File: config.mk
export PLATFORM = asap7
export DESIGN_NAME = apb_fifo_bridge
export DESIGN_NICKNAME = d
export VERILOG_FILES = /design/src/rtl/apb_fifo_bridge.sv
export SDC_FILE = /design/constraint.sdc
export NUM_CORES = 1
export LEC_CHECK = 0
export ABC_AREA = 1
export BUFFER_PORTS_ARGS = -buffer_cell BUFx2_ASAP7_75t_R
export CELL_PAD_IN_SITES_DETAIL_PLACEMENT = 2
export CELL_PAD_IN_SITES_GLOBAL_PLACEMENT = 2
export CORE_MARGIN = 2
export CORE_UTILIZATION = 29
export CORNER = BC
export CTS_BUF_LIST = BUFx8_ASAP7_75t_R BUFx16f_ASAP7_75t_R
export DETAILED_ROUTE_END_ITERATION = 6
export GPL_TIMING_DRIVEN = 0
export HOLD_SLACK_MARGIN = 6.0
export PLACE_DENSITY_LB_ADDON = 0.1
export SYNTH_ARGS = -nofsm -noshare
export SYNTH_HDL_FRONTEND = slang
export SYNTH_SLANG_ARGS = --single-unit
File: constraint.sdc
# times in ps, capacitances in fF
create_clock -name clk -period 260 [get_ports clk]
set_input_delay 52 -clock clk [delete_from_list [all_inputs] [get_ports clk]]
set_output_delay 52 -clock clk [all_outputs]
set_load 1 [all_outputs]
File: src/rtl/apb_fifo_bridge.sv
// apb_fifo_bridge
//   APB3 slave front end for a synchronous FIFO. An APB write to DATA pushes
//   one word and an APB read of DATA pops one word. The bridge also keeps a
//   local occupancy count, sticky overflow/underflow flags and a threshold
//   interrupt. It can keep its own count because it is the FIFO's only
//   producer and only consumer.
//
// Ports
//   clk, rst_n          system clock (rising edge), synchronous active-low reset
//   paddr/psel/penable  APB address and control; only paddr[3:2] is decoded
//   pwrite/pwdata       APB direction and write data
//   prdata/pready       registered APB read data and ready
//   pslverr             registered APB error, valid while pready=1
//   fifo_wr_en/din      push strobe and data to the FIFO
//   fifo_rd_en          pop strobe to the FIFO
//   fifo_dout           FIFO head word (combinational, valid when not empty)
//   fifo_full/empty     FIFO status flags
//   irq                 registered level interrupt (level >= thresh)
//
// Register map (paddr[3:2])
//   0 DATA   W push / R pop
//   1 STATUS RO  {level[15:8], udf[3], ovf[2], full[1], empty[0]}
//   2 CTRL   RW  {thresh[15:8], irq_en[0]}
//   3 CLEAR  WO  bit0 clears ovf, bit1 clears udf
//
// FSM
//   state | meaning
//   IDLE  | waiting for an access cycle; side effects happen on leaving IDLE
//   RESP  | pready=1 for this single cycle, then back to IDLE

module apb_fifo_bridge #(
    parameter int DATA_W = 8,
    parameter int DEPTH  = 16,
    parameter int ADDR_W = 4
) (
    input  logic              clk,
    input  logic              rst_n,
    input  logic [ADDR_W-1:0] paddr,
    input  logic              psel,
    input  logic              penable,
    input  logic              pwrite,
    input  logic [31:0]       pwdata,
    output logic [31:0]       prdata,
    output logic              pready,
    output logic              pslverr,
    output logic              fifo_wr_en,
    output logic              fifo_rd_en,
    output logic [DATA_W-1:0] fifo_din,
    input  logic [DATA_W-1:0] fifo_dout,
    input  logic              fifo_full,
    input  logic              fifo_empty,
    output logic              irq
);

    localparam int LVL_W = $clog2(DEPTH) + 1;
    localparam logic [LVL_W-1:0] LVL_MAX = LVL_W'(DEPTH);

    localparam logic [1:0] A_DATA   = 2'd0;
    localparam logic [1:0] A_STATUS = 2'd1;
    localparam logic [1:0] A_CTRL   = 2'd2;
    localparam logic [1:0] A_CLEAR  = 2'd3;

    typedef enum logic {
        IDLE = 1'b0,
        RESP = 1'b1
    } state_t;

    state_t            state_q, state_d;
    logic [31:0]       prdata_q, prdata_d;
    logic              pready_q, pready_d;
    logic              pslverr_q, pslverr_d;
    logic              irq_q, irq_d;
    logic [LVL_W-1:0]  level_q, level_d;
    logic              ovf_q, ovf_d;
    logic              udf_q, udf_d;
    logic              irq_en_q, irq_en_d;
    logic [7:0]        thresh_q, thresh_d;

    logic              access;
    logic [1:0]        reg_sel;
    logic              wr_en, rd_en;
    logic              ovf_set, udf_set, ovf_clr, udf_clr;
    logic [31:0]       status_rd;
    logic [31:0]       ctrl_rd;

    // Address bits below the word offset and above the decode are don't-care;
    // pwdata is only partially consumed depending on the register.
    logic unused_ok;
    assign unused_ok = ^{paddr, pwdata};

    assign access  = psel & penable;
    assign reg_sel = paddr[3:2];

    always_comb begin
        status_rd       = '0;
        status_rd[0]    = fifo_empty;
        status_rd[1]    = fifo_full;
        status_rd[2]    = ovf_q;
        status_rd[3]    = udf_q;
        status_rd[15:8] = 8'(level_q);

        ctrl_rd         = '0;
        ctrl_rd[0]      = irq_en_q;
        ctrl_rd[15:8]   = thresh_q;
    end

    always_comb begin
        state_d   = state_q;
        prdata_d  = prdata_q;
        pready_d  = 1'b0;
        pslverr_d = 1'b0;
        level_d   = level_q;
        irq_en_d  = irq_en_q;
        thresh_d  = thresh_q;
        wr_en     = 1'b0;
        rd_en     = 1'b0;
        ovf_set   = 1'b0;
        udf_set   = 1'b0;
        ovf_clr   = 1'b0;
        udf_clr   = 1'b0;

        case (state_q)
            IDLE: begin
                if (access) begin
                    state_d  = RESP;
                    pready_d = 1'b1;
                    case (reg_sel)
                        A_DATA: begin
                            if (pwrite) begin
                                if (!fifo_full) begin
                                    wr_en = 1'b1;
                                    if (level_q != LVL_MAX) level_d = level_q + 1'b1;
                                end else begin
                                    ovf_set   = 1'b1;
                                    pslverr_d = 1'b1;
                                end
                            end else begin
                                if (!fifo_empty) begin
                                    rd_en    = 1'b1;
                                    prdata_d = 32'(fifo_dout);
                                    if (level_q != '0) level_d = level_q - 1'b1;
                                end else begin
                                    prdata_d  = '0;
                                    udf_set   = 1'b1;
                                    pslverr_d = 1'b1;
                                end
                            end
                        end
                        A_STATUS: begin
                            if (!pwrite) prdata_d = status_rd;
                        end
                        A_CTRL: begin
                            if (pwrite) begin
                                irq_en_d = pwdata[0];
                                thresh_d = pwdata[15:8];
                            end else begin
                                prdata_d = ctrl_rd;
                            end
                        end
                        A_CLEAR: begin
                            if (pwrite) begin
                                ovf_clr = pwdata[0];
                                udf_clr = pwdata[1];
                            end else begin
                                prdata_d = '0;
                            end
                        end
                    endcase
                end
            end
            RESP: begin
                state_d = IDLE;
            end
        endcase

        // A set in the same cycle as a clear wins.
        ovf_d = (ovf_q & ~ovf_clr) | ovf_set;
        udf_d = (udf_q & ~udf_clr) | udf_set;

        irq_d = irq_en_q & (32'(level_q) >= 32'(thresh_q)) & (thresh_q != 8'd0);
    end

    always_ff @(posedge clk) begin
        if (!rst_n) begin
            state_q   <= IDLE;
            prdata_q  <= '0;
            pready_q  <= 1'b0;
            pslverr_q <= 1'b0;
            irq_q     <= 1'b0;
            level_q   <= '0;
            ovf_q     <= 1'b0;
            udf_q     <= 1'b0;
            irq_en_q  <= 1'b0;
            thresh_q  <= '0;
        end else begin
            state_q   <= state_d;
            prdata_q  <= prdata_d;
            pready_q  <= pready_d;
            pslverr_q <= pslverr_d;
            irq_q     <= irq_d;
            level_q   <= level_d;
            ovf_q     <= ovf_d;
            udf_q     <= udf_d;
            irq_en_q  <= irq_en_d;
            thresh_q  <= thresh_d;
        end
    end

    // Strobes are gated by reset so the FIFO never sees a push/pop in a
    // cycle where the bridge itself is being reset.
    assign fifo_wr_en = wr_en & rst_n;
    assign fifo_rd_en = rd_en & rst_n;
    assign fifo_din   = pwdata[DATA_W-1:0];

    assign prdata     = prdata_q;
    assign pready     = pready_q;
    assign pslverr    = pslverr_q;
    assign irq        = irq_q;

endmodule

File: asap7_excerpts/config.mk
# Excerpt of asap7/config.mk
# A value set with ?= is a default, which the design's own settings replace.
export DONT_USE_CELLS          = *x1p*_ASAP7* *xp*_ASAP7*
export DONT_USE_CELLS          += SDF* ICG*
export MIN_ROUTING_LAYER       ?= M2
export MIN_CLK_ROUTING_LAYER   ?= M4
export MAX_ROUTING_LAYER       ?= M7
File: asap7_excerpts/tech.lef
# Excerpt of asap7/lef/asap7_tech_1x_201209.lef
LAYER M2
  TYPE ROUTING ;
  DIRECTION HORIZONTAL ;
  WIDTH 0.018 ;
  PITCH 0.045 0.036 ;
END M2
LAYER M3
  TYPE ROUTING ;
  DIRECTION VERTICAL ;
  PITCH 0.036 ;
  WIDTH 0.018 ;
END M3
LAYER M4
  TYPE ROUTING ;
  DIRECTION HORIZONTAL ;
  PITCH 0.048 ;
  WIDTH 0.024 ;
END M4
LAYER M5
  TYPE ROUTING ;
  DIRECTION VERTICAL ;
  PITCH 0.048 ;
  WIDTH 0.024 ;
END M5
LAYER M6
  TYPE ROUTING ;
  DIRECTION HORIZONTAL ;
  PITCH 0.064 ;
  WIDTH 0.032 ;
END M6
LAYER M7
  TYPE ROUTING ;
  DIRECTION VERTICAL ;
  PITCH 0.064 ;
  WIDTH 0.032 ;
  TYPE ROUTING ;
  DIRECTION VERTICAL ;
END M7
# Excerpt of asap7/lef/asap7sc7p5t_28_R_1x_220121a.lef
SITE asap7sc7p5t
  CLASS CORE ;
  SIZE 0.054 BY 0.270 ;
END asap7sc7p5t
File: asap7_excerpts/setRC.tcl
# Excerpt of asap7/setRC.tcl
# Resistance in kohm and capacitance in fF, per um of wire. Final timing uses extracted values instead.
set_layer_rc -layer M2 -resistance 4.62311E-02 -capacitance 1.84542E-01
set_layer_rc -layer M3 -resistance 3.63251E-02 -capacitance 1.53955E-01
set_layer_rc -layer M4 -resistance 2.03083E-02 -capacitance 1.89434E-01
set_layer_rc -layer M5 -resistance 1.93005E-02 -capacitance 1.71593E-01
set_layer_rc -layer M6 -resistance 1.18619E-02 -capacitance 1.76146E-01
set_layer_rc -layer M7 -resistance 1.25311E-02 -capacitance 1.47030E-01
set_wire_rc -signal -resistance 3.23151E-02 -capacitance 1.73323E-01
set_wire_rc -clock -resistance 5.13971E-02 -capacitance 1.44549E-01
File: asap7_excerpts/cells.lib
/* Parts of the Liberty data used for synthesis and timing (excerpt, values as in the source). It
   holds, for a selection of cell families, the type with the most instances after synthesis (run
   1). Some cells of the worst setup path after layout (run 1) are included. Delay tables are given
   for some arcs of that path, cut to the rows and columns near its slews and loads. Units and
   nominal conditions, the same in each file, are given once. Other cells, attributes and tables are
   omitted. */
/* asap7/lib/NLDM/asap7sc7p5t_INVBUF_RVT_FF_nldm_220122.lib.gz */
library (asap7sc7p5t_INVBUF_RVT_FF_nldm_211120) {
  delay_model : table_lookup;
  capacitive_load_unit (1,ff);
  leakage_power_unit : "1pW";
  time_unit : "1ps";
  voltage_unit : "1V";
  input_threshold_pct_fall : 50;
  input_threshold_pct_rise : 50;
  nom_temperature : 0;
  nom_voltage : 0.77;
  output_threshold_pct_fall : 50;
  output_threshold_pct_rise : 50;
  slew_lower_threshold_pct_fall : 10;
  slew_lower_threshold_pct_rise : 10;
  slew_upper_threshold_pct_fall : 90;
  slew_upper_threshold_pct_rise : 90;
  operating_conditions (PVT_0P77V_0C) {
    process : 1;
    temperature : 0;
    voltage : 0.77;
  }
  lu_table_template (delay_template_7x7_x1) {
    variable_1 : input_net_transition;
    variable_2 : total_output_net_capacitance;
  }
  cell (BUFx2_ASAP7_75t_R) {
    area : 0.0729;
    leakage_power () {
      value : 86.9786;
    }
    pin (Y) {
      direction : output;
      function : "A";
      timing () {
        related_pin : "A";
        timing_sense : positive_unate;
        timing_type : combinational;
        cell_fall (delay_template_7x7_x1) {
          index_1 ("5, 10");
          index_2 ("1.44, 2.88, 5.76");
          values ( \
            "13.3951, 15.6055, 19.421", \
            "15.033, 17.2451, 21.0313" \
          );
        }
      }
    }
    pin (A) {
      direction : input;
      capacitance : 0.577042;
    }
  }
  cell (INVx1_ASAP7_75t_R) {
    area : 0.04374;
    leakage_power () {
      value : 32.6162;
    }
    pin (Y) {
      direction : output;
      function : "!A";
    }
    pin (A) {
      direction : input;
      capacitance : 0.683716;
    }
  }
}
/* asap7/lib/NLDM/asap7sc7p5t_SIMPLE_RVT_FF_nldm_211120.lib.gz */
library (asap7sc7p5t_SIMPLE_RVT_FF_nldm_250407) {
  lu_table_template (delay_template_7x7) {
    variable_1 : input_net_transition;
    variable_2 : total_output_net_capacitance;
  }
  cell (AND2x2_ASAP7_75t_R) {
    area : 0.08748;
    pin (Y) {
      direction : output;
      function : "(A * B)";
      timing () {
        related_pin : "A";
        timing_sense : positive_unate;
        timing_type : combinational;
        cell_fall (delay_template_7x7) {
          index_1 ("20, 40");
          index_2 ("1.44, 2.88, 5.76");
          values ( \
            "19.8157, 22.0731, 25.917", \
            "25.0816, 27.4386, 31.3662" \
          );
        }
      }
    }
    pin (A) {
      direction : input;
      capacitance : 0.565527;
    }
    pin (B) {
      direction : input;
      capacitance : 0.577011;
    }
  }
  cell (AND3x1_ASAP7_75t_R) {
    area : 0.08748;
    pin (Y) {
      direction : output;
      function : "(A * B * C)";
      timing () {
        related_pin : "A";
        timing_sense : positive_unate;
        timing_type : combinational;
        cell_fall (delay_template_7x7) {
          index_1 ("5, 10");
          index_2 ("0.72, 1.44");
          values ( \
            "10.2643, 12.181", \
            "11.8677, 13.7837" \
          );
        }
      }
    }
    pin (A) {
      direction : input;
      capacitance : 0.653322;
    }
    pin (B) {
      direction : input;
      capacitance : 0.612447;
    }
    pin (C) {
      direction : input;
      capacitance : 0.645417;
    }
  }
  cell (NAND2x1_ASAP7_75t_R) {
    area : 0.08748;
    cell_leakage_power : 73.0228;
    leakage_power () {
      value : 73.0228;
    }
    pin (Y) {
      direction : output;
      function : "(!A) + (!B)";
    }
    pin (A) {
      direction : input;
      capacitance : 1.07898;
    }
    pin (B) {
      direction : input;
      capacitance : 1.08055;
    }
  }
  cell (NAND3x2_ASAP7_75t_R) {
    area : 0.2916;
    pin (Y) {
      direction : output;
      function : "(!A) + (!B) + (!C)";
      timing () {
        related_pin : "A";
        timing_sense : negative_unate;
        timing_type : combinational;
        cell_rise (delay_template_7x7) {
          index_1 ("10, 20, 40");
          index_2 ("2.88, 5.76, 11.52");
          values ( \
            "11.1313, 15.2641, 23.216", \
            "14.1875, 18.5609, 26.5269", \
            "18.5901, 24.2868, 33.3329" \
          );
        }
      }
    }
    pin (A) {
      direction : input;
      capacitance : 2.8911;
    }
    pin (B) {
      direction : input;
      capacitance : 2.82094;
    }
    pin (C) {
      direction : input;
      capacitance : 2.6173;
    }
  }
  cell (NOR2x2_ASAP7_75t_R) {
    area : 0.1458;
    pin (Y) {
      direction : output;
      function : "(!A * !B)";
      timing () {
        related_pin : "B";
        timing_sense : negative_unate;
        timing_type : combinational;
        cell_fall (delay_template_7x7) {
          index_1 ("10, 20, 40");
          index_2 ("1.44, 2.88, 5.76");
          values ( \
            "7.20706, 9.18673, 12.7118", \
            "8.93499, 11.553, 15.7468", \
            "11.2469, 14.6501, 20.1329" \
          );
        }
      }
    }
    pin (A) {
      direction : input;
      capacitance : 2.10831;
    }
    pin (B) {
      direction : input;
      capacitance : 2.22658;
    }
  }
}
/* asap7/lib/NLDM/asap7sc7p5t_SEQ_RVT_FF_nldm_220123.lib */
library (asap7sc7p5t_SEQ_RVT_FF_nldm_220123) {
  lu_table_template (delay_template_7x7) {
    variable_1 : input_net_transition;
    variable_2 : total_output_net_capacitance;
  }
  cell (DFFHQNx1_ASAP7_75t_R) {
    area : 0.2916;
    leakage_power () {
      value : 150.698;
    }
    pin (QN) {
      direction : output;
      function : "IQN";
      timing () {
        related_pin : "CLK";
        timing_sense : non_unate;
        timing_type : rising_edge;
        cell_fall (delay_template_7x7) {
          index_1 ("10, 20");
          index_2 ("2.88, 5.76, 11.52");
          values ( \
            "43.095, 51.954, 66.7169", \
            "45.8049, 54.6668, 69.46" \
          );
        }
      }
    }
    pin (CLK) {
      direction : input;
      capacitance : 0.52201;
    }
    pin (D) {
      direction : input;
      capacitance : 0.62135;
    }
    ff (IQN,IQNN) {
      clocked_on : "CLK";
      next_state : "!D";
    }
  }
}
# == Yosys cells after proc, flatten, opt, wreduce, memory -nomap -nowiden ==
# Cells that the tools add are included.
# op_classes
n_addsub,2
magnitude_cmp,1
eq_ne,11
n_mux,42
n_bitwise,15
n_reduce_logical,9
# op_table
operator,n
32-bit 2-to-1 mux,4
32-bit one-hot mux with 4 select lines,1
1-bit 2-to-1 mux,30
5-bit 2-to-1 mux,5
2-bit != test (second input constant),6
5-bit by 8-bit >= comparator with 1-bit output,1
8-bit 2-to-1 mux,1
8-bit nonzero test,1
1-bit AND,7
7-bit AND reduction,1
1-bit inverter,6
6-bit AND reduction,1
5-bit by 1-bit adder with 5-bit output (second input constant),1
5-bit != test (second input constant),1
5-bit nonzero test,1
5-bit by 1-bit subtractor with 5-bit output (second input constant),1
2-bit == test (second input constant),2
4-bit AND reduction,1
4-bit OR reduction,1
2-bit by 1-bit == test with 1-bit output (second input constant),1
2-bit logical NOT,1
2-bit by 1-bit != test with 1-bit output (second input constant),1
1-bit OR,2
1-bit one-hot mux with 2 select lines,1
2 further kinds,2
# word_totals
regBits,52
input_bits,51
out_inout_bits,45
elab_cells,90

# == Logic depth before layout (Yosys ltp) ==
# Gate-level depths: netlist (run 1).
# depth
ltp_word,7
ltp_mapped,8
mapped_depth_nobuf,8

# == Worst setup path before layout (run 1) ==
# OpenSTA, ideal clock, no wires.
# synth_path
path_type,flip-flop to flip-flop
startpoint,reg level_q[0]
endpoint,reg level_q[3]
setup_ps,15.4
t_arrival_ps,177.9
required_ps,244.6
slack_ps,66.7
path_stages_with_launch,7
n_path_buf,0
synth_period_minus_slack_ps,193.3
path_cell_list,DFFHQNx1 -> FAx1 -> INVx1 -> FAx1 -> XOR2x2 -> OAI21x1 -> NOR2x1
# synth_between
elab_chain_cells,4
word_cells_on_any_way,12
cone_classes,add/sub (2); eq/ne (2); mux (5); reduce/logical (3)
# synth_rtl
element,line,rtl
start: declaration,73,"logic [LVL_W-1:0] level_q, level_d;"
start signal: assignment,201,level_q <= level_d;
5-bit by 1-bit subtractor with 5-bit output or 5-bit by 1-bit adder with 5-bit output (tied branches),"141, 132",
"5-bit 2-to-1 mux, on equally long branches","141, 132",
"5-bit 2-to-1 mux, on equally long branches","138, 130",
5-bit 2-to-1 mux,129,if (pwrite) begin
# Parallel ways exist; a longest one is shown, timed or not. The select of a mux whose other input is x is not followed.
# A chain may end at the register's enable or synchronous reset.

# == Final worst setup path (run 1) ==
# layout_path
startpoint,reg state_q
endpoint,out fifo_wr_en
# layout_between
elab_chain_cells,2
# layout_rtl
element,line,rtl
start: declaration,68,"state_t state_q, state_d;"
start signal: assignment,196,state_q <= state_d;
1-bit 2-to-1 mux,122,case (state_q)
1-bit AND,211,assign fifo_wr_en = wr_en & rst_n;
end: declaration,46,"output logic fifo_wr_en,"
# Every way passes these cells.

# == Use of the excerpt's cells after synthesis (run 1) ==
# synth_cell_usage
cell_type,n,total_area_um2
INVx1,43,1.881
DFFHQNx1,35,10.206
NAND2x1,29,2.537
BUFx2,28,2.041
AND3x1,13,1.137
NOR2x2,5,0.729
AND2x2,4,0.350
NAND3x2,1,0.292
other types (22),103,11.489
total,261,30.662

# == Worst setup path after layout (run 1), arc by arc ==
# Extracted parasitics: loads include the wires, and delays are computed at the effective capacitance, not at the whole load.
# layout_path_start
path_type,flip-flop to output port
launch_clk_at_ps,36.2
# layout_path_arcs
cell_type,pins,edge_in_out,wire_delay_in_ps,in_slew_ps,fanout,load_fF,arc_delay_ps,t_out_ps
DFFHQNx1,CLK to QN,rise to fall,0.0,11.8,3,4.33,47.9,84.1
NAND3x2,A to Y,fall to rise,0.2,33.0,5,8.26,25.2,109.5
NOR2x2,B to Y,rise to fall,2.2,36.6,4,4.34,16.5,128.2
AND2x2,A to Y,fall to fall,0.3,20.9,2,1.54,20.2,148.6
AND3x1,A to Y,fall to fall,0.1,7.7,1,0.84,11.4,160.1
BUFx2,A to Y,fall to fall,0.1,6.9,1,1.40,13.9,174.1
# layout_capture
t_arrival_ps,174.3
required_ps,208.0
slack_ps,33.7

==> key figures, run 1 <==
Die
  – Die height: 14.3 um
  – Row count: 37
  – Die area: 204 um2
  – I/O pin total: 96
  – Initial Util: 30.1%
  – Die Wd: 14.3 um
  – Core ar.: 102 um2

Synthesis
  – Post-Syn Area per Cell: 0.117 um2
  – Yosys cell types: 30
  – Synthesized instance count: 261
  – Async SR Flop Fraction: 0%
  – Register area share after synthesis: 33.3%
  – Synth Register Bits: 35
  – Count of warnings emitted by yosys: 1
  – Top_reg_cell synth: DFFHQNx1
  – Mapped Area: 30.7 um2

Outcome
  – Run status: finished clean

Setup path
  – Crit path DAT: 174 ps
  – CP max FO: 5
  – Crit-path cells: NAND3x2 > NOR2x2 > AND2x2 > AND3x1 > BUFx2
  – CP max stage delay: 48 ps
  – Crit path buf inv count: 1
  – Top Family by Delay on Critical Path: simple AND/OR/NAND/NOR gates
  – Critical Path RT: 208 ps
  – CP Class: reg -> out
  – CP Capture Type: output port
  – Startpoint types: flop
  – Slowest CP cell: DFFHQNx1

Layout
  – Antenna cell count: 0
  – P&R area growth vs syn: 26.4%
  – Final std cells w/o fill: 413
  – # fillers: 669
  – Reg area: 10.2 um2
  – Finished Core Util: 38.0%
  – Final Net Count: 391
  – Fin area: 38.8 um2
  – Share of layout cells above drive strength 1: 39.5%
  – Area of the multi-input gates: 15.7 um2

Place
  – RePlAce Congestion: 0.527
  – HPWL after detailed placement: 663 um
  – Post-place instance area: 37.5 um2
  – Port Buf Inserts: 55
  – Placed cells: 405

Job
  – MaxCap Viol Count: 0

Detailed routing
  – Vias: 2199
  – Remaining DRCs: 0
  – Vias per cell: 5.32
  – Top sig layer: M5
  – WL M2: 358 um
  – Avg WL per Cell: 1.88 um
  – First-pass DRT Iterations: 2
  – Drt initial violations: 28
  – Wirelength, routed: 776 um
  – Routed Antenna Nets: 0
  – Routed wl M4: 64 um
  – M3 wire len: 317 um

Clocking
  – Post-CTS resize count: 0
  – Worst skew pair latency: 36 ps
  – Clock root cell: BUFx8
  – CTS tree: done
  – Post-CTS setup buffers: 0
  – Clock sink count: 35
  – Clock-pin transition on the worst setup and hold timing paths: 12 ps
  – H-tree Lvls: 2
  – Clk buf depth: 2
  – Post-CTS Hold Fix Bufs: 0
  – Num CTS Buffers: 5

Power
  – VDD IR-drop max: 3.49 mV
  – Power Density: 12800 mW/mm2
  – Power, Total: 0.000494 W
  – Leak pwr: 24.0 nW

STA
  – Slew Viols, Final: 0
  – Setup TNS: 0 ps
  – Min Tclk post-route: 226 ps
  – Hold Vio Cnt, Final: 0
  – Clk_skew: 1.85 ps
  – Tightest Pin Transition: 53.8 ps
  – Slew headroom: 83.2%
  – Setup violators final: 0
  – Fmax: 4420 MHz
  – RSZ-0062 raised after global routing: false
  – Crit share post-route: 87.0%

GRT
  – Global-route wire length before repair: 1230 um
  – Total track usage: 4.64%
  – Number of global-route vias before repair: 2301
  – Largest net degree at the start of global routing: 11
  – Overflow left after global routing: 0

Worst hold path
  – Min-Delay Path Class: in -> reg
## cells in the mapped netlist (3+ instances only)
library cell  count  area share (%)
AND3x1           13             3.7
AO22x1            7             3.0
BUFx2            28             6.7
OA211x2           6             2.3
NOR2x1           23             6.6
AND2x2            4             1.1
NAND2x1          29             8.3
OAI21x1           6             2.3
AOI21x1          13             4.9
AO21x1            6             1.7
AO32x1            3             1.1
DFFHQNx1         35              33
OA21x2           19             6.3
INVx1            43             6.1
NAND3x1           3             1.6
NOR2x2            5             2.4
## routing by layer
layer | vias to the layer above | GRT usage, %
M1 | 941 | -
M2 | 1120 | 10.8
M3 | 99 | 8.03
M4 | 39 | 2.39
M5 | 0 | 1.57
M6 | 0 | 0
M7 | - | 0
## power by group
group          switching (W)  internal (W)   total, W
Clock              0.0000732      0.000122   0.000195
Sequential        0.00000473      0.000211   0.000216
Combinational      0.0000423     0.0000403  0.0000827
Total               0.000120      0.000374   0.000494
## cell type report
class                      count  share of cell area, %
multi-input combinational    148                   40.5
timing repair buffer          55                   10.3
clock buffer                   7                   3.16
inverter                      44                   5.08
tap                           74                   5.57
sequential                    35                   26.3
tie                           16                   1.81
buffer                        33                   7.07
clock inverter                 1                  0.113
## flip-flops by register name, summed over array words and instances (netlist names)
register and flops:
level_q 5, prdata 16, thresh_q 8, udf_q 1, ovf_q 1, pslverr 1
irq_en_q 1, irq 1, state_q 1
## cells by family (layout without fill, tap and decap cells)
group | count (synthesis) | count (layout) | share of synthesized area [%]
xor+xnor | 2 | 2 | 1.09
simple gates | 81 | 81 | 25.7
flops | 35 | 35 | 33.3
other cells | 1 | 16 | 0.143
fa+ha+maj | 3 | 3 | 1.76
compound gates | 62 | 62 | 22.6
buf+inv | 77 | 140 | 15.4
## worst paths after layout
path	startpoint	to	slack, ps	cells past startpoint
max	state_q	fifo_wr_en	34	5
min	fifo_dout[5]	prdata[5]	28	2
max reg2reg	level_q[0]	level_q[3]	61	6
min reg2reg	ovf_q	ovf_q	45	3
## per-stage QoR
step	worst slack [ps]	hold slack, ps
after floorplan	66.7	42.9
after global placement	47.5	44.1
after detailed placement	47.3	45.4
after CTS	33.0	28.2
after global routing	26.8	27.7
final	33.7	28.2
## layout by cell type, fill, tap and decap left out, drive strengths merged, types with 3 or more instances in the layout
cell type	Yosys	final
AO22	7	7
NOR2	28	28
OA21	19	19
AO21	6	6
INV	44	45
AO32	3	3
AND2	4	4
DFFHQN	35	35
TIELO	1	16
OAI21	6	6
AOI21	13	13
BUF	33	95
NAND3	4	4
OA211	6	6
AND3	13	13
NAND2	30	30
No activity file was read; power rests on OpenSTA's default activity.
==> inputs of run 2 (changes only) <==
--- a/config.mk
+++ b/config.mk
@@ -16,7 +16,7 @@
 export DETAILED_ROUTE_END_ITERATION = 6
 export GPL_TIMING_DRIVEN = 0
 export HOLD_SLACK_MARGIN = 6.0
-export PLACE_DENSITY_LB_ADDON = 0.1
+export PLACE_DENSITY = 0.91
 export SYNTH_ARGS = -nofsm -noshare
 export SYNTH_HDL_FRONTEND = slang
 export SYNTH_SLANG_ARGS = --single-unit
==> run 2 against run 1 <==
Effect of this change:
- critical path depth stayed put
- clock power is 9.7% lower
- register-to-register slack worse by 2 ps
- cell area is 0.41% lower
- worst setup slack better by 1.9 ps
- worst hold slack better by 0.83 ps
- total power is 3.8% lower
- critical path type unchanged
==> key figures, run 2 (same netlist as run 1, synthesis figures left out) <==
STA
  – Min Tclk post-route: 224 ps (was 226 ps)
  – Hold Slack: 29.0 ps (was 28.2 ps)
  – Hold Vio Cnt, Final: 0 (unchanged)
  – Worst setup margin: 35.6 ps (was 33.7 ps)
  – Setup violators final: 0 (unchanged)
  – Crit share post-route: 86.3% (was 87.0%)
  – Clk_skew: 1.92 ps (was 1.85 ps)
  – Slew headroom: 82.9% (was 83.2%)
  – Slew Viols, Final: 0 (unchanged)
  – Fmax: 4460 MHz (was 4420 MHz)
  – Setup TNS: 0 ps (unchanged)
  – RSZ-0062 raised after global routing: false (unchanged)
  – Tightest Pin Transition: 54.7 ps (was 53.8 ps)

Detailed routing
  – Remaining DRCs: 0 (unchanged)
  – First-pass DRT Iterations: 3 (was 2)
  – Avg WL per Cell: 1.92 um (was 1.88 um)
  – WL M2: 304 um (was 358 um)
  – Routed Antenna Nets: 0 (unchanged)
  – Vias: 2324 (was 2199)
  – M3 wire len: 351 um (was 317 um)
  – Vias per cell: 5.64 (was 5.32)
  – Wirelength, routed: 791 um (was 776 um)
  – Drt initial violations: 43 (was 28)
  – Routed wl M4: 76 um (was 64 um)

Clocking
  – Clock sink count: 35 (unchanged)
  – Post-CTS resize count: 0 (unchanged)
  – Worst skew pair latency: 36 ps (about the same)
  – Clock-pin transition on the worst setup and hold timing paths: 11 ps (was 12 ps)
  – Clock root cell: BUFx8 (unchanged)
  – Post-CTS setup buffers: 0 (unchanged)
  – CTS tree: done (unchanged)
  – H-tree Lvls: 2 (unchanged)
  – Clk buf depth: 2 (unchanged)
  – Num CTS Buffers: 5 (unchanged)
  – Post-CTS Hold Fix Bufs: 0 (unchanged)

Layout
  – Share of layout cells above drive strength 1: 39.6% (was 39.5%)
  – Commonest cells after routing, fill and taps aside: 83 x BUFx2, 43 x INVx1, 35 x DFFHQNx1 (was 83 x BUFx2, 44 x INVx1, 35 x DFFHQNx1)
  – Fin area: 38.6 um2 (was 38.8 um2)
  – P&R area growth vs syn: 25.9% (was 26.4%)
  – Antenna cell count: 0 (unchanged)
  – # fillers: 656 (was 669)
  – Leading cell type in the layout, fill and taps excluded: BUFx2 (unchanged)
  – Number of flip-flops in the largest register: 16 (unchanged)
  – Final Net Count: 391 (unchanged)

Power
  – Psw: 0.000118 W (was 0.000120 W)
  – Logic gate share of total power: 17.5% (was 16.7%)
  – Seq pwr share: 45.5% (was 43.7%)
  – Power, Total: 0.000475 W (was 0.000494 W)
  – VDD IR-drop max: 4.11 mV (was 3.49 mV)
  – Pint: 0.000357 W (was 0.000374 W)
  – Power Density: 12300 mW/mm2 (was 12800 mW/mm2)
  – Leak pwr: 23.8 nW (was 24.0 nW)
  – Clk pwr share: 37.0% (was 39.5%)
  – Switching share of total power: 24.9% (was 24.3%)

Setup path
  – Startpoint types: flop (unchanged)
  – Crit path DAT: 172 ps (was 174 ps)
  – Top Family by Delay on Critical Path: simple AND/OR/NAND/NOR gates (unchanged)
  – CP max FO: 5 (unchanged)
  – Reg2Reg Capture Point: level_q[3] (unchanged)
  – Slowest CP cell: DFFHQNx1 (unchanged)
  – R2R cell count: 6 (unchanged)
  – Reg-to-reg setup timing slack: 59 ps (was 61 ps)
  – CP Class: reg -> out (unchanged)
  – Critical Path RT: 208 ps (about the same)
  – Worst R2R Start: level_q[0] (unchanged)
  – CP Capture Type: output port (unchanged)
  – CP max stage delay: 48 ps (about the same)
  – Crit path buf inv count: 1 (unchanged)
  – Crit-path cells: NAND3x2 > NOR2x2 > AND2x2 > AND3x1 > BUFx2 (unchanged)

Outcome
  – Run status: finished clean (unchanged)

Die
  – Die area: 204 um2 (unchanged)
  – I/O pin total: 96 (unchanged)
  – Die Wd: 14.3 um (unchanged)
  – Die height: 14.3 um (unchanged)
  – Initial Util: 30.1% (unchanged)
  – Core ar.: 102 um2 (unchanged)
  – Row count: 37 (unchanged)

Place
  – HPWL after detailed placement: 676 um (was 663 um)
  – RePlAce Congestion: 0.558 (was 0.527)
  – Port Buf Inserts: 55 (unchanged)
  – Post-place instance area: 37.5 um2 (unchanged)
  – Place WS: 46.0 ps (was 47.3 ps)

Worst hold path
  – WHS Endpoint: prdata[5] (unchanged)
  – Min-Delay Path Class: in -> reg (unchanged)
  – Hold path cells: 2 (unchanged)
  – Hold path startpoint: fifo_dout[5] (unchanged)

GRT
  – Overflow left after global routing: 0 (unchanged)
  – Global-route wire length before repair: 1260 um (was 1230 um)
  – Largest net degree at the start of global routing: 11 (unchanged)
  – Total track usage: 4.73% (was 4.64%)
  – Number of global-route vias before repair: 2322 (was 2301)

Job
  – MaxCap Viol Count: 0 (unchanged)
==> run 2: cell types whose count changed in the layout (fill, tap and decap cells not counted), sizes merged <==
cell	delta
BUF	-1
==> run 2: through the flow <==
| stage | cells | utilization, % |
|---|---|---|
| CTS | 412 | 37.9 |
| floorplan | 276 | - |
| global route | 412 | 37.9 |
| detailed placement | 405 | 36.8 |
| global placement | 405 | 36.8 |
| finish | 412 | 37.9 |
==> run 2: worst max path at each step <==
stage / start / endpoint / slack [ps] / cells past startpoint
finish: state_q / fifo_wr_en / 36 / 5
detailed placement: pwrite / level_q[3] / 46 / 7
floorplan: level_q[0] / level_q[3] / 67 / 6
global placement: pwrite / level_q[3] / 47 / 7
CTS: state_q / fifo_wr_en / 35 / 5
global route: state_q / fifo_wr_en / 26 / 5
==> run 2: final cells by class <==
cell class | count | area (um2) | area share [%]
sequential | 35 | 10.2 | 26.4
inverter | 44 | 1.97 | 5.10
multi-input combinational | 148 | 15.7 | 40.7
tap | 74 | 2.16 | 5.59
timing repair buffer | 55 | 4.01 | 10.4
clock inverter | 1 | 0.0583 | 0.151
tie | 16 | 0.700 | 1.81
buffer | 33 | 2.74 | 7.10
clock buffer | 6 | 1.05 | 2.72
==> run 2: power by group through the flow <==
stage	sequential, W	combinational [W]	clock, W
4_1_cts	0.000216	0.0000837	0.000178
2_1_floorplan	0.000222	0.0000585	0
3_5_place_dp	0.000222	0.0000834	0
3_3_place_gp	0.000222	0.0000822	0
5_1_grt	0.000216	0.0000885	0.000184
6_report	0.000216	0.0000832	0.000176
==> run 2: routing by layer <==
| metal | global-route usage (%) | vias up | share of wire (%) |
|---|---|---|---|
| M1 | - | 940 | - |
| M2 | 9.65 | 1194 | 38 |
| M3 | 8.78 | 138 | 44 |
| M4 | 2.33 | 52 | 9.6 |
| M5 | 2.46 | 0 | 7.3 |
| M6 | 0 | 0 | 0 |
| M7 | 0 | - | 0 |
==> run 2: worst reg2reg max path, stage by stage (launching register included) <==
cell      delay, ps
DFFHQNx1         54
FAx1             40
INVx1            25
FAx1             25
XOR2x2           31
OAI21x1           8
NOR2x1            9
==> inputs of run 3 (changes only) <==
--- a/config.mk
+++ b/config.mk
@@ -6,17 +6,17 @@
 export NUM_CORES = 1
 export LEC_CHECK = 0
 export ABC_AREA = 1
-export BUFFER_PORTS_ARGS = -buffer_cell BUFx2_ASAP7_75t_R
 export CELL_PAD_IN_SITES_DETAIL_PLACEMENT = 2
 export CELL_PAD_IN_SITES_GLOBAL_PLACEMENT = 2
 export CORE_MARGIN = 2
-export CORE_UTILIZATION = 29
+export CORE_UTILIZATION = 34
 export CORNER = BC
 export CTS_BUF_LIST = BUFx8_ASAP7_75t_R BUFx16f_ASAP7_75t_R
 export DETAILED_ROUTE_END_ITERATION = 6
+export DONT_BUFFER_PORTS = 1
 export GPL_TIMING_DRIVEN = 0
 export HOLD_SLACK_MARGIN = 6.0
-export PLACE_DENSITY = 0.91
+export PLACE_DENSITY = 0.86
 export SYNTH_ARGS = -nofsm -noshare
 export SYNTH_HDL_FRONTEND = slang
 export SYNTH_SLANG_ARGS = --single-unit
==> run 3 against run 2 <==
Effect of this change:
- via count down 10%
- final cell count fell by 15%
- critical path depth down 1
- sequential share of layout area up 3.2 points
- sequential cell count unchanged
- non-clock buffer count fell by 55
- worst hold slack lost 12 ps
- die area shrank 11%
- clock skew decreased by 0.18 ps
==> key figures, run 3 (same netlist as run 1, synthesis figures left out) <==
Outcome
  – Run status: finished clean (unchanged)

STA
  – Slew headroom: 82.1% (was 82.9%)
  – Worst setup margin: 47.7 ps (was 35.6 ps)
  – RSZ-0062 raised after global routing: false (unchanged)
  – Setup violators final: 0 (unchanged)
  – Crit share post-route: 81.6% (was 86.3%)
  – Fmax: 4710 MHz (was 4460 MHz)
  – Clk_skew: 1.73 ps (was 1.92 ps)
  – Hold Slack: 17.3 ps (was 29.0 ps)
  – Min Tclk post-route: 212 ps (was 224 ps)
  – Setup TNS: 0 ps (unchanged)
  – Slew Viols, Final: 0 (unchanged)
  – Hold Vio Cnt, Final: 0 (unchanged)
  – Tightest Pin Transition: 57.3 ps (was 54.7 ps)

Clocking
  – CTS tree: done (unchanged)
  – Post-CTS Hold Fix Bufs: 0 (unchanged)
  – Post-CTS resize count: 0 (unchanged)
  – Clock sink count: 35 (unchanged)
  – Worst skew pair latency: 36 ps (about the same)
  – Clk buf depth: 2 (unchanged)
  – Clock root cell: BUFx8 (unchanged)
  – Clock-pin transition on the worst setup and hold timing paths: 11 ps (about the same)
  – H-tree Lvls: 2 (unchanged)
  – Num CTS Buffers: 5 (unchanged)
  – Post-CTS setup buffers: 0 (unchanged)

Layout
  – P&R area growth vs syn: 12.2% (was 25.9%)
  – Commonest cells after routing, fill and taps aside: 43 x INVx1, 35 x DFFHQNx1, 29 x NAND2x1 (was 83 x BUFx2, 43 x INVx1, 35 x DFFHQNx1)
  – Antenna cell count: 0 (unchanged)
  – Final Net Count: 336 (was 391)
  – Leading cell type in the layout, fill and taps excluded: INVx1 (was BUFx2)
  – Share of layout cells above drive strength 1: 27.9% (was 39.6%)
  – Number of flip-flops in the largest register: 16 (unchanged)

GRT
  – Grt M4 use: 2.29% (was 2.33%)
  – Global routing usage on M2: 10.5% (was 9.65%)
  – Largest net degree at the start of global routing: 11 (unchanged)
  – GR peak layer: M2 (unchanged)
  – Routing usage on M3: 8.62% (was 8.78%)
  – Overflow left after global routing: 0 (unchanged)
  – Number of global-route vias before repair: 2092 (was 2322)
  – Global-route wire length before repair: 1120 um (was 1260 um)
  – Total track usage: 4.84% (was 4.73%)

Die
  – Core ar.: 86.3 um2 (was 102 um2)
  – Die height: 13.5 um (was 14.3 um)
  – I/O pin total: 96 (unchanged)
  – Die Wd: 13.5 um (was 14.3 um)
  – Row count: 34 (was 37)
  – Initial Util: 35.5% (was 30.1%)
  – Die area: 182 um2 (was 204 um2)

Worst hold path
  – Min-Delay Path Class: in -> reg (unchanged)
  – WHS Endpoint: prdata[5] (unchanged)
  – Hold path startpoint: fifo_dout[5] (unchanged)
  – Hold path cells: 1 (was 2)

Setup path
  – CP Capture Type: output port (unchanged)
  – Crit path DAT: 160 ps (was 172 ps)
  – CP max FO: 5 (unchanged)
  – Startpoint types: flop (unchanged)
  – R2R cell count: 6 (unchanged)
  – CP max stage delay: 48 ps (about the same)
  – Reg-to-reg setup timing slack: 58 ps (was 59 ps)
  – Reg2Reg Capture Point: level_q[3] (unchanged)
  – Critical Path RT: 208 ps (about the same)
  – Crit-path cells: NAND3x2 > NOR2x2 > AND2x2 > AND3x1 (was NAND3x2 > NOR2x2 > AND2x2 > AND3x1 > BUFx2)
  – Slowest CP cell: DFFHQNx1 (unchanged)
  – Worst R2R Start: level_q[0] (unchanged)
  – CP Class: reg -> out (unchanged)

Place
  – Port Buf Inserts: 0 (was 55)
  – HPWL after detailed placement: 636 um (was 676 um)
  – Place WS: 53.4 ps (was 46.0 ps)
  – RePlAce Congestion: 0.563 (was 0.558)

Detailed routing
  – Vias: 2091 (was 2324)
  – Avg WL per Cell: 2.12 um (was 1.92 um)
  – Routed Antenna Nets: 0 (unchanged)
  – First-pass DRT Iterations: 2 (was 3)
  – Remaining DRCs: 0 (unchanged)
  – Drt initial violations: 24 (was 43)
  – Wirelength, routed: 744 um (was 791 um)
  – Vias per cell: 5.96 (was 5.64)

Power
  – Pint: 0.000346 W (was 0.000357 W)
  – Switching share of total power: 24.5% (was 24.9%)
  – Seq pwr share: 47.2% (was 45.5%)
  – VDD IR-drop max: 2.86 mV (was 4.11 mV)
  – Power Density: 13300 mW/mm2 (was 12300 mW/mm2)
  – Psw: 0.000112 W (was 0.000118 W)
  – Logic gate share of total power: 14.0% (was 17.5%)
  – Clk pwr share: 38.7% (was 37.0%)
  – Leak pwr: 21.0 nW (was 23.8 nW)

Job
  – MaxCap Viol Count: 0 (unchanged)
## run 3: cell count changes in the layout (fill, tap and decap cells not counted), sizes merged
| cell | delta |
|---|---|
| BUF | -55 |
## run 3: layout make-up
type,instances,area (um2)
Tap cell,68,1.98
Multi-Input combinational cell,148,15.7
Buffer,33,2.74
Inverter,44,1.97
Tie cell,16,0.700
Fill cell,544,51.8
Sequential cell,35,10.2
Clock inverter,1,0.0583
Clock buffer,6,1.05
## run 3: per-layer routing
layer,wire [um],up-vias
M1,-,830
M2,302,1083
M3,301,128
M4,79,50
M5,61,0
M6,0,0
M7,0,-
## run 3: stage by stage
stage	instances	util, %	area, um2	total power [W]
after floorplan	276	-	31.3	0.000280
after global placement	344	38.6	33.3	0.000286
after detailed placement	344	38.6	33.3	0.000287
after CTS	351	39.9	34.4	0.000459
after global routing	351	39.9	34.4	0.000469
final	351	39.9	34.4	0.000458
## run 3: worst max path at each step
stage / from / endpoint / slack (ps)
after CTS: state_q / fifo_wr_en / 46
after detailed placement: level_q[0] / level_q[3] / 53
after global placement: level_q[0] / level_q[3] / 56
after floorplan: level_q[0] / level_q[3] / 67
final: state_q / fifo_wr_en / 48
after global routing: state_q / fifo_wr_en / 41
## run 3: worst max-delay path, delay by kind of cell (launching register included)
family | cells | cell delay [ps]
AND/OR/NAND/NOR | 4 | 75
flip-flops | 1 | 48
## run 3: power groups by stage
| stage | clock [W] | sequential [W] | combinational (W) |
|---|---|---|---|
| after CTS | 0.000178 | 0.000216 | 0.0000645 |
| after floorplan | 0 | 0.000222 | 0.0000585 |
| after global placement | 0 | 0.000222 | 0.0000637 |
| final | 0.000177 | 0.000216 | 0.0000642 |
| after global routing | 0.000185 | 0.000216 | 0.0000682 |
| after detailed placement | 0 | 0.000222 | 0.0000644 |
